File: config.mk
export PLATFORM = asap7
export DESIGN_NAME = cond_unit
export DESIGN_NICKNAME = d
export VERILOG_FILES = /design/src/rtl/cond_unit_pkg.sv /design/src/rtl/cond_unit_cond_eval.sv /design/src/rtl/cond_unit.sv
export SDC_FILE = /design/constraint.sdc
export NUM_CORES = 1
export LEC_CHECK = 0
export ABC_AREA = 1
export BUFFER_PORTS_ARGS = -buffer_cell BUFx2_ASAP7_75t_R
export CAP_MARGIN = 15
export CORE_MARGIN = 3
export CORE_UTILIZATION = 55
export CORNER = WC
export DETAILED_ROUTE_END_ITERATION = 10
export PLACE_DENSITY = 0.87
export SYNTH_ARGS = -nofsm -noshare
export SYNTH_HDL_FRONTEND = slang
export SYNTH_SLANG_ARGS = --single-unit
export TNS_END_PERCENT = 100
File: constraint.sdc
# times in ps, capacitances in fF
create_clock -name clk_i -period 1294 [get_ports clk_i]
set_input_delay 258.8 -clock clk_i [delete_from_list [all_inputs] [get_ports clk_i]]
set_output_delay 258.8 -clock clk_i [all_outputs]
set_load 1 [all_outputs]
File: src/rtl/cond_unit_pkg.sv
// Shared constants for the EX-stage condition-code and branch-resolution unit.
// Condition codes, flag bit positions and the default writer-tracking depth.
package cond_unit_pkg;

    localparam int ZF = 0;
    localparam int PF = 1;
    localparam int NF = 2;
    localparam int OF = 3;

    localparam int MAX_PEND_DEF = 3;

    localparam logic [3:0] COND_AL = 4'd0;
    localparam logic [3:0] COND_NV = 4'd1;
    localparam logic [3:0] COND_EQ = 4'd2;
    localparam logic [3:0] COND_NE = 4'd3;
    localparam logic [3:0] COND_GE = 4'd4;
    localparam logic [3:0] COND_LT = 4'd5;
    localparam logic [3:0] COND_GT = 4'd6;
    localparam logic [3:0] COND_LE = 4'd7;
    localparam logic [3:0] COND_OV = 4'd8;
    localparam logic [3:0] COND_NO = 4'd9;

endpackage

File: src/rtl/cond_unit_cond_eval.sv
// Combinational condition evaluator: flags + condition code -> taken/illegal.
// Codes above NO are reserved and resolve not-taken with illegal set.
module cond_eval
    import cond_unit_pkg::*;
(
    input  logic [3:0] flags_i,
    input  logic [3:0] cond_i,
    output logic       taken_o,
    output logic       illegal_o
);

    logic z;
    logic p;
    logic n;
    logic o;

    assign z = flags_i[ZF];
    assign p = flags_i[PF];
    assign n = flags_i[NF];
    assign o = flags_i[OF];

    always_comb begin
        taken_o   = 1'b0;
        illegal_o = 1'b0;
        unique case (cond_i)
            COND_AL: taken_o = 1'b1;
            COND_NV: taken_o = 1'b0;
            COND_EQ: taken_o = z;
            COND_NE: taken_o = ~z;
            COND_GE: taken_o = p;
            COND_LT: taken_o = n;
            COND_GT: taken_o = p & ~z;
            COND_LE: taken_o = n | z;
            COND_OV: taken_o = o;
            COND_NO: taken_o = ~o;
            default: illegal_o = 1'b1;
        endcase
    end

endmodule

File: src/rtl/cond_unit.sv
// Condition-code register, outstanding flag-writer tracking and branch
// resolution with a one-cycle registered result.
module cond_unit
    import cond_unit_pkg::*;
#(
    parameter int ADDR_W   = 32,
    parameter int MAX_PEND = MAX_PEND_DEF
) (
    input  logic              clk_i,
    input  logic              rst_n_i,
    input  logic              flag_issue_i,
    input  logic              flag_we_i,
    input  logic              zero_flag_i,
    input  logic              pos_flag_i,
    input  logic              neg_flag_i,
    input  logic              overflow_flag_i,
    input  logic              br_valid_i,
    output logic              br_ready_o,
    input  logic [3:0]        cond_i,
    input  logic [ADDR_W-1:0] target_i,
    input  logic [ADDR_W-1:0] pc_next_i,
    input  logic              flush_i,
    output logic              res_valid_o,
    output logic              taken_o,
    output logic [ADDR_W-1:0] redirect_pc_o,
    output logic              illegal_o,
    output logic [3:0]        flags_o,
    output logic              pend_full_o
);

    localparam logic [1:0] PEND_MAX = 2'(MAX_PEND);

    logic [3:0]        flags_q;
    logic [3:0]        flags_in;
    logic [3:0]        flags_eff;
    logic [1:0]        pend_q;
    logic              accept;
    logic              ev_taken;
    logic              ev_illegal;
    logic              res_q;
    logic              taken_q;
    logic              illegal_q;
    logic [ADDR_W-1:0] pc_q;

    assign flags_in  = {overflow_flag_i, neg_flag_i, pos_flag_i, zero_flag_i};
    assign flags_eff = flag_we_i ? flags_in : flags_q;

    // The last outstanding writer completing this cycle frees the branch.
    assign br_ready_o = (pend_q == 2'd0) | ((pend_q == 2'd1) & flag_we_i);
    assign accept     = br_valid_i & br_ready_o;

    cond_eval u_eval (
        .flags_i   (flags_eff),
        .cond_i    (cond_i),
        .taken_o   (ev_taken),
        .illegal_o (ev_illegal)
    );

    always_ff @(posedge clk_i or negedge rst_n_i) begin
        if (!rst_n_i) begin
            flags_q <= '0;
        end else if (flag_we_i) begin
            flags_q <= flags_in;
        end
    end

    always_ff @(posedge clk_i or negedge rst_n_i) begin
        if (!rst_n_i) begin
            pend_q <= '0;
        end else begin
            unique case ({flag_issue_i, flag_we_i})
                2'b10: if (pend_q != PEND_MAX) pend_q <= pend_q + 2'd1;
                2'b01: if (pend_q != 2'd0) pend_q <= pend_q - 2'd1;
                default: ;
            endcase
        end
    end

    always_ff @(posedge clk_i or negedge rst_n_i) begin
        if (!rst_n_i) begin
            res_q     <= 1'b0;
            taken_q   <= 1'b0;
            illegal_q <= 1'b0;
            pc_q      <= '0;
        end else begin
            res_q <= accept;
            if (accept) begin
                taken_q   <= ev_taken;
                illegal_q <= ev_illegal;
                pc_q      <= ev_taken ? target_i : pc_next_i;
            end
        end
    end

    // A flush in the result cycle cancels the strobe but not the held data.
    assign res_valid_o   = res_q & ~flush_i;
    assign illegal_o     = illegal_q & res_q & ~flush_i;
    assign taken_o       = taken_q;
    assign redirect_pc_o = pc_q;
    assign flags_o       = flags_q;
    assign pend_full_o   = (pend_q == PEND_MAX);

endmodule

==> impl_metrics.yaml, run 1 <==
outcome:
  status: "completed"
placed_design:
  port-buffer-count: 118
  hpwlAfterDp_um: 939
  gp_congestion: 0.546
power:
  ir_worst_vdd_mv: 0.964
  power_density_nw_per_um2: 2840
  p_leak_nw: 449
floorplanning:
  num_io_pins: 119
  die_h_um: 14.7
  die_w_um: 14.7
  start_util_pct: 57.6
  core_um2: 72.3
  rows: 31
  die-area_um2: 216
grt:
  grt_pass1_vias: 3085
  grt_max_degree: 34
  grt-ovfl-total: 0
  grt_pass1_wl_mm: 1.69
  track_usage_pct: 6.31
layout:
  area_growth_pct: 27.0
  postLayoutCoreUtil_pct: 73.1
  antenna_cells: 0
  finalNetCount: 534
  layout_common_cells: "129 x BUFx2, 69 x AOI21x1, 57 x NOR2x1"
  layout_commonest_cell: "BUFx2"
  drive_gt1_share_pct: 31.9
clock_tree:
  cts_sinks: 41
  cts_hold_buf: 0
  post_cts_resized: 0
  clock_path_buffers: 2
  cts_setup_buffers: 0
  htree_levels: 2
  clk_latency_ps: 81
  cts_made_buffers: 5
  root_buffer: "BUFx2"
  clk_pin_slew_ps: 57
  cts_tree: "done"
route:
  ant_nets: 0
  vias: 3173
  drc: 0
  wl_m3_um: 437
  viasPerCell: 6.11
  dr.pass1.iters: 3
  wl_mm: 1.13
  avgRoutedWirePerCell_um: 2.17
  drt_iter0_markers: 90
  wl_m4_um: 192
  m2Wirelength_um: 383
yosys:
  synth_seq_cells: 41
  postSynth.asyncResetShare_pct: 100
  yosys_warnings: 1
  yosysTopAreaCell: "DFFASRHQNx1"
  synth.distinct_cells: 23
  synthCells: 305
  yosysSeqAreaShare_pct: 37.3
  avgSynthCellArea_um2: 0.137
  synth-main-ff-cell: "DFFASRHQNx1"
  synth_area_um2: 41.7
  synth_top_area_share_pct: 37.3
  synth_area_leaders: "DFFASRHQNx1 37%, AOI21x1 19%, NAND3x1 12%"
worst_setup_path:
  start_kind: "input port"
  r2r_cells: 9
  end_kind: "register"
  startpoint: "flag_we_i"
  worstPathRequired_ps: 1343
  r2r_setup_slack_ps: 614
  crit_end: "redirect_pc_o[2]$_DFFE_PN0P_"
  arrival_ps: 856
  crit_path_max_fanout: 33
  r2r_end: "redirect_pc_o[2]$_DFFE_PN0P_"
  worstSetupPathType: "in2reg"
  reg2reg_from: "flags_o[0]$_DFF_PN0_"
sta:
  fin_crit_sh_pct: 62.4
  rsz0062_at_grt: "false"
  setup_viol: 0
  skew_ps: 7.84
  hold_viol: 0
  slew_headroom_pct: 19.4
  tightestPinTransition_ps: 258
  period_needed_ps: 807
  max_freq_ghz: 1.24
  hold_ws_ps: 97.7
  slew_violations: 0
  finalSetupTns_ps: 0
min_path:
  min-delay-path-class: "reg2reg"
flow_run:
  maxCapViolCount: 0
## cells by family after synthesis
group	Yosys count	share of synthesized area, %
other	1	0.105
AOI/OAI and AO/OA	80	22.2
and+or+nand+nor	112	29.8
DFF	41	37.3
buffers and inverters	70	10.2
xor gates and xnor gates	1	0.385
## sequential cells by signal (all words and copies together) (netlist names)
signal         flops
flags_o            4
illegal_q          1
pend_q             2
redirect_pc_o     32
res_q              1
taken_o            1
## worst min-delay path by stage
stage | from | to | slack [ps] | cells past startpoint
2_1_floorplan | pend_q[1]$_DFFE_PN0P_ | pend_q[1]$_DFFE_PN0P_ | 92 | 1
3_3_place_gp | pend_q[1]$_DFFE_PN0P_ | pend_q[1]$_DFFE_PN0P_ | 96 | 1
3_5_place_dp | pend_q[1]$_DFFE_PN0P_ | pend_q[1]$_DFFE_PN0P_ | 98 | 1
4_1_cts | pend_q[1]$_DFFE_PN0P_ | pend_q[1]$_DFFE_PN0P_ | 97 | 1
5_1_grt | pend_q[1]$_DFFE_PN0P_ | pend_q[1]$_DFFE_PN0P_ | 102 | 1
6_report | pend_q[1]$_DFFE_PN0P_ | pend_q[1]$_DFFE_PN0P_ | 98 | 1
## worst max-delay path, cell delays in order
cell and delay [ps]:
BUFx2 54, NAND2x1 40, OAI21x1 37, NOR2x1 24, AOI21x1 16, BUFx3 82, NAND3x2 126, BUFx2 121
AOI21x1 35, AOI21x1 24
## synthesized netlist by cell type, types with 2 or more instances
cell and number:
AOI21x1 69, NOR2x1 57, INVx1 49, DFFASRHQNx1 41, NAND3x1 32, NAND2x1 10
AND2x2 8, BUFx3 8, BUFx2 7, OAI21x1 5, BUFx6f 4, AO21x1 3
AND3x1 2
## power by group
group	internal, W	leakage (nW)	switching [W]
Clock	0.00000598	10.0	0.00000972
Sequential	0.0000496	107	0.00000485
Combinational	0.0000335	332	0.0000459
Total	0.0000891	449	0.0000605
## layout make-up
class                           count  area, um^2
Fill cell                         404        19.4
Sequential cell                    41        15.5
Clock buffer                        7       0.612
Timing Repair Buffer              124        9.05
Tap cell                           62        1.81
Inverter                           50        2.20
Clock inverter                      1      0.0729
Multi-Input combinational cell    193        21.8
Tie cell                           41        1.79
## layer usage
metal / up-vias / GRT usage (%) / part of all wire (%)
M2: 1652 / 13.0 / 34
M4: 60 / 4.65 / 17
M5: 0 / 3.56 / 10
M1: 1221 / - / -
M3: 240 / 10.3 / 39
M7: - / 0 / 0
M6: 0 / 0 / 0
## stage by stage
stage / area [um^2] / total power [W] / cells / worst slack (ps)
6_report: 52.9 / 0.000150 / 519 / 487
5_1_grt: 52.9 / 0.000158 / 519 / 466
4_1_cts: 52.9 / 0.000152 / 519 / 511
3_5_place_dp: 52.2 / 0.000137 / 511 / 421
3_3_place_gp: 52.2 / 0.000135 / 511 / 428
2_1_floorplan: 43.4 / 0.000112 / 345 / 686
Note: power is estimated with default switching activity, not from simulation.
==> run 2, diff against run 1 <==
- ABC_AREA: 1 -> 0
- CORE_UTILIZATION: 55 -> 49
- PLACE_DENSITY: 0.87 -> 0.79
- clock period: 1294 -> 701 ps (I/O delays scaled with it)
==> run 2 against run 1 <==
- sequential power up 60%
- via count grew 21%
- core utilization decreased by 11 points
- worst hold slack lost 23 ps
- non-clock buffer count is 11 higher
- clock-buffer cell count unchanged
- register-to-register slack worse by 430 ps
- synthesized area grew 27%
- synthesized cell count rose by 20%
- worst setup slack worse by 360 ps
==> impl_metrics.yaml, run 2 <==
flow_run:
  maxCapViolCount: 0
yosys:
  synth.distinct_cells: 28
  postSynth.asyncResetShare_pct: 100
  yosys_warnings: 1
  synth.top_cells.by_count: "77 x INVx1, 64 x OA31x2, 41 x DFFASRHQNx1"
  synthCells: 365
  synth_top_area_share_pct: 29.4
  synth_area_um2: 52.9
  synth_most_common_cell: "INVx1"
  synthSimpleGateAreaFrac_pct: 21.6
  synth-compound-area-share_pct: 34.7
  synth_comb_area_leader: "compound AO/OA/AOI/OAI gates"
  yosysTopAreaCell: "DFFASRHQNx1"
  synth-main-ff-cell: "DFFASRHQNx1"
  avgSynthCellArea_um2: 0.145
  synthAdderAreaFrac_pct: 0
  synth_seq_cells: 41
  synth-xor-area-share_pct: 0.303
  synth_area_leaders: "DFFASRHQNx1 29%, OA31x2 26%, NOR3x1 10%"
  yosysSeqAreaShare_pct: 29.4
sta:
  period_needed_ps: 574
  slew_violations: 0
  hold_viol: 0
  tightestPinTransition_ps: 178
  fin_crit_sh_pct: 81.9
  slew_headroom_pct: 44.4
  max_freq_ghz: 1.74
  rsz0062_at_grt: "false"
  setup_viol: 0
  skew_ps: 8.53
  finalSetupTns_ps: 0
layout:
  antenna_cells: 0
  seq_area_um2: 15.5
  multi_input_area_um2: 29.9
  area_growth_pct: 20.5
  largest_reg_flops: 32
  drive_gt1_share_pct: 43.9
  layout_common_cells: "136 x BUFx2, 77 x INVx1, 64 x OA31x2"
  fillerInstances: 532
  layout_commonest_cell: "BUFx2"
  finalNetCount: 584
  layoutNonFillerInstCount: 580
worst_setup_path:
  end_kind: "output port"
  crit_family: "buffers and inverters"
  start_kind: "register"
  cp_slowest_cell: "DFFASRHQNx1"
  cp_num_buf_inv: 2
  crit_path_max_fanout: 18
  crit_chain: "OA21x2 > BUFx2 > BUFx2"
  worstPathRequired_ps: 561
  arrival_ps: 434
  cpMostUsedCell: "BUFx2"
  crit_path_max_incr_delay_ps: 122
  worstSetupPathType: "reg2out"
floorplanning:
  num_io_pins: 119
  die_w_um: 16.4
  start_util_pct: 51.4
  die-area_um2: 269
  die_h_um: 16.4
  rows: 37
  core_um2: 103
route:
  avgRoutedWirePerCell_um: 2.27
  viasPerCell: 6.60
  dr.pass1.iters: 4
  wl_mm: 1.31
  vias: 3829
  drt_iter0_markers: 74
  ant_nets: 0
  drc: 0
clock_tree:
  cts_tree: "done"
  cts_hold_buf: 0
  htree_levels: 2
  cts_made_buffers: 5
  clock_path_buffers: 2
  clk_pin_slew_ps: 53
  clk_latency_ps: 81
  cts_sinks: 41
  cts_setup_buffers: 0
  root_buffer: "BUFx2"
  post_cts_resized: 0
grt:
  grt_pass1_vias: 3651
  track_usage_pct: 5.74
  grt-ovfl-total: 0
  grt_max_degree: 33
  grt_pass1_wl_mm: 1.95
min_path:
  min-delay-path-class: "in2async"
outcome:
  status: "completed"
placed_design:
  hpwlAfterDp_mm: 1.10
  port-buffer-count: 118
  gp_congestion: 0.549
  post-place-cells: 573
power:
  power_density_nw_per_um2: 3760
  p_leak_nw: 563
  ir_worst_vdd_mv: 1.60
run 2: area by class of cell:
| cell class | instances | area share, % |
|---|---|---|
| Inverter | 79 | 5.49 |
| Multi-Input combinational cell | 203 | 47.0 |
| Sequential cell | 41 | 24.4 |
| Clock buffer | 7 | 0.961 |
| Tie cell | 41 | 2.81 |
| Tap cell | 74 | 3.39 |
| Timing Repair Buffer | 135 | 16.0 |
run 2: logic make-up after synthesis:
logic type	count (synthesis)
XOR/XNOR	1
flip-flops	41
AO/OA/AOI/OAI	111
AND/OR/NAND/NOR	91
other	1
buffers and inverters	120
run 2: worst paths after layout:
| path | from | slack (ps) | cells past startpoint | to |
|---|---|---|---|---|
| setup / recovery | pend_q[0]$_DFFE_PN0P_ | 127 | 3 | br_ready_o |
| hold / removal | rst_n_i | 75 | 1 | redirect_pc_o[1]$_DFFE_PN0P_ |
| setup reg to reg | flags_o[0]$_DFF_PN0_ | 184 | 7 | redirect_pc_o[5]$_DFFE_PN0P_ |
| hold reg to reg | illegal_q$_DFFE_PN0P_ | 83 | 1 | illegal_q$_DFFE_PN0P_ |
| max in group asynchronous | rst_n_i | 473 | 2 | redirect_pc_o[24]$_DFFE_PN0P_ |
| min in group clk_i | illegal_q$_DFFE_PN0P_ | 83 | 1 | illegal_q$_DFFE_PN0P_ |
run 2: layer usage:
layer / track usage, % / wire length (um)
M2: 10.6 / 409
M3: 9.91 / 544
M7: 0 / 0
M5: 4.20 / 146
M6: 0 / 0
M4: 3.98 / 213
run 2: where the power goes:
part	internal, W	switching, W
sequential	0.0000806	0.00000667
combinational	0.0000680	0.0000572
clock	0.0000105	0.0000160
total	0.000159	0.0000799
run 2: metrics by stage:
stage	power [W]	area (um^2)	setup WS [ps]	utilization, %	hold WS, ps
global placement	0.000215	63.1	110	61.3	84.8
detailed placement	0.000217	63.1	97.4	61.3	86.5
finish	0.000240	63.7	127	61.9	74.6
CTS	0.000243	63.7	121	61.9	74.7
global route	0.000252	63.7	103	61.9	72.9
floorplan	0.000180	54.7	213	-	78.3
==> run 3, diff against run 2 <==
- clock period: 701 -> 470 ps (I/O delays scaled with it)
==> run 3 against run 2 <==
- clock power rose by 50%
- combinational power rose by 52%
- global-route usage rose by 0.16 points
==> impl_metrics.yaml, run 3 (synthesis gave the netlist of run 2 again) <==
outcome:
  status: "completed"
grt:
  grt_max_degree: 36
  grt_pass1_vias: 3819
  grt_pass1_wl_mm: 2.01
  grt-ovfl-total: 0
  track_usage_pct: 5.90
worst_setup_path:
  crit_path_max_fanout: 22
  cp_num_buf_inv: 2
  cp_slowest_cell: "DFFASRHQNx1"
  worstPathRequired_ps: 525
  end_kind: "register"
  start_kind: "register"
  crit_path_max_incr_delay_ps: 107
  arrival_ps: 517
  cpMostUsedCell: "OA31x2"
  crit_chain: "OA21x2 > INVx3 > AND5x1 > OR4x1 > BUFx10 > OA31x2 > OA31x2"
  crit_family: "compound AO/OA/AOI/OAI gates"
  r2r_setup_slack_ps: 8
  worstSetupPathType: "reg2reg"
floorplanning:
  rows: 37
  die_h_um: 16.4
  num_io_pins: 119
  core_um2: 103
  die_w_um: 16.4
  start_util_pct: 51.4
  die-area_um2: 269
sta:
  finalSetupTns_ps: 0
  slew_headroom_pct: 59.2
  fin_crit_sh_pct: 98.4
  period_needed_ps: 462
  setup_viol: 0
  tightestPinTransition_ps: 131
  fin_ws_ps: 7.66
  rsz0062_at_grt: "true"
  max_freq_ghz: 2.16
  hold_viol: 0
  slew_violations: 0
  skew_ps: 8.03
route:
  wl_mm: 1.35
  ant_nets: 0
  vias: 4012
  drt_iter0_markers: 89
  viasPerCell: 6.77
  dr.pass1.iters: 3
  drc: 0
  avgRoutedWirePerCell_um: 2.28
placed_design:
  post-place-ws_ps: -22.6
  port-buffer-count: 118
  hpwlAfterDp_mm: 1.14
  gp_congestion: 0.561
  place_area_um2: 64.6
clock_tree:
  root_buffer: "BUFx2"
  htree_levels: 2
  cts_made_buffers: 5
  cts_tree: "done"
  cts_hold_buf: 0
  clk_latency_ps: 80
  clk_pin_slew_ps: 54
  cts_sinks: 41
  clock_path_buffers: 2
power:
  power_density_nw_per_um2: 5520
  totalPowerFinal_w: 0.000361
  p_leak_nw: 620
  ir_worst_vdd_mv: 2.61
layout:
  area_growth_pct: 23.6
  largest_reg_flops: 32
  layout_commonest_cell: "BUFx2"
  layout_common_cells: "135 x BUFx2, 77 x INVx1, 64 x OA31x2"
  finalInstanceArea_um2: 65.4
  drive_gt1_share_pct: 45.3
  antenna_cells: 0
  finalNetCount: 598
flow_run:
  maxCapViolCount: 0
min_path:
  min-delay-path-class: "in2async"
run 3: cell types whose count changed in the layout (fill, tap and decap cells not counted):
| cell | previous run | this run |
|---|---|---|
| BUFx4f | 0 | 1 |
| BUFx8 | 1 | 0 |
| BUFx3 | 0 | 6 |
| BUFx2 | 136 | 135 |
| BUFx10 | 0 | 2 |
| BUFx6f | 5 | 11 |
run 3: worst reg2reg max path: stages, from the launching register on:
cell and delay [ps]:
DFFASRHQNx1 107, OA21x2 51, INVx3 16, AND5x1 74, OR4x1 43, BUFx10 54, OA31x2 54, OA31x2 39
run 3: where the power goes:
group	switching [W]	total, W	internal, W
sequential	0.00000894	0.000129	0.000120
clock	0.0000242	0.0000398	0.0000155
combinational	0.0000867	0.000192	0.000105
total	0.000120	0.000361	0.000241
run 3: repair_timing:
| action | in CTS | in global routing |
|---|---|---|
| setup buffers | 0 | 2 |
| endpoints found under the setup margin | 0 | 32 |
| resized for setup | 0 | 2 |
run 3: path summary, 6_finish.rpt:
kind	end	startpoint	cells after the start
max	redirect_pc_o[27]$_DFFE_PN0P_	flags_o[0]$_DFF_PN0_	7
min	redirect_pc_o[0]$_DFFE_PN0P_	rst_n_i	1
max reg2reg	redirect_pc_o[27]$_DFFE_PN0P_	flags_o[0]$_DFF_PN0_	7
min reg2reg	illegal_q$_DFFE_PN0P_	illegal_q$_DFFE_PN0P_	1
max in group asynchronous	redirect_pc_o[30]$_DFFE_PN0P_	rst_n_i	2
min in group clk_i	flags_o[3]$_DFF_PN0_	overflow_flag_i	3
run 3: layout make-up:
class,count,area (um^2)
Clock buffer,6,0.569
Fill cell,559,37.6
Inverter,79,3.50
Multi-Input combinational cell,203,29.9
Sequential cell,41,15.5
Tap cell,74,2.16
Tie cell,41,1.79
Timing Repair Buffer,149,11.9
run 3: metal layers:
layer,routed length [um],track usage (%),up-vias
M1,-,-,1569
M2,415,10.6,2075
M3,535,10.2,267
M4,219,3.88,99
M5,180,4.79,2
M6,0,0,0
M7,0,0,-
run 3: stage by stage:
| step | utilization, % | hold WS, ps | std cells |
|---|---|---|---|
| finish | 63.5 | 19.3 | 593 |
| global route | 63.5 | 15.4 | 593 |
| CTS | 63.3 | 17.1 | 591 |
| detailed placement | 62.7 | 83.4 | 585 |
| global placement | 62.7 | 83.9 | 585 |
| floorplan | - | 65.8 | 405 |
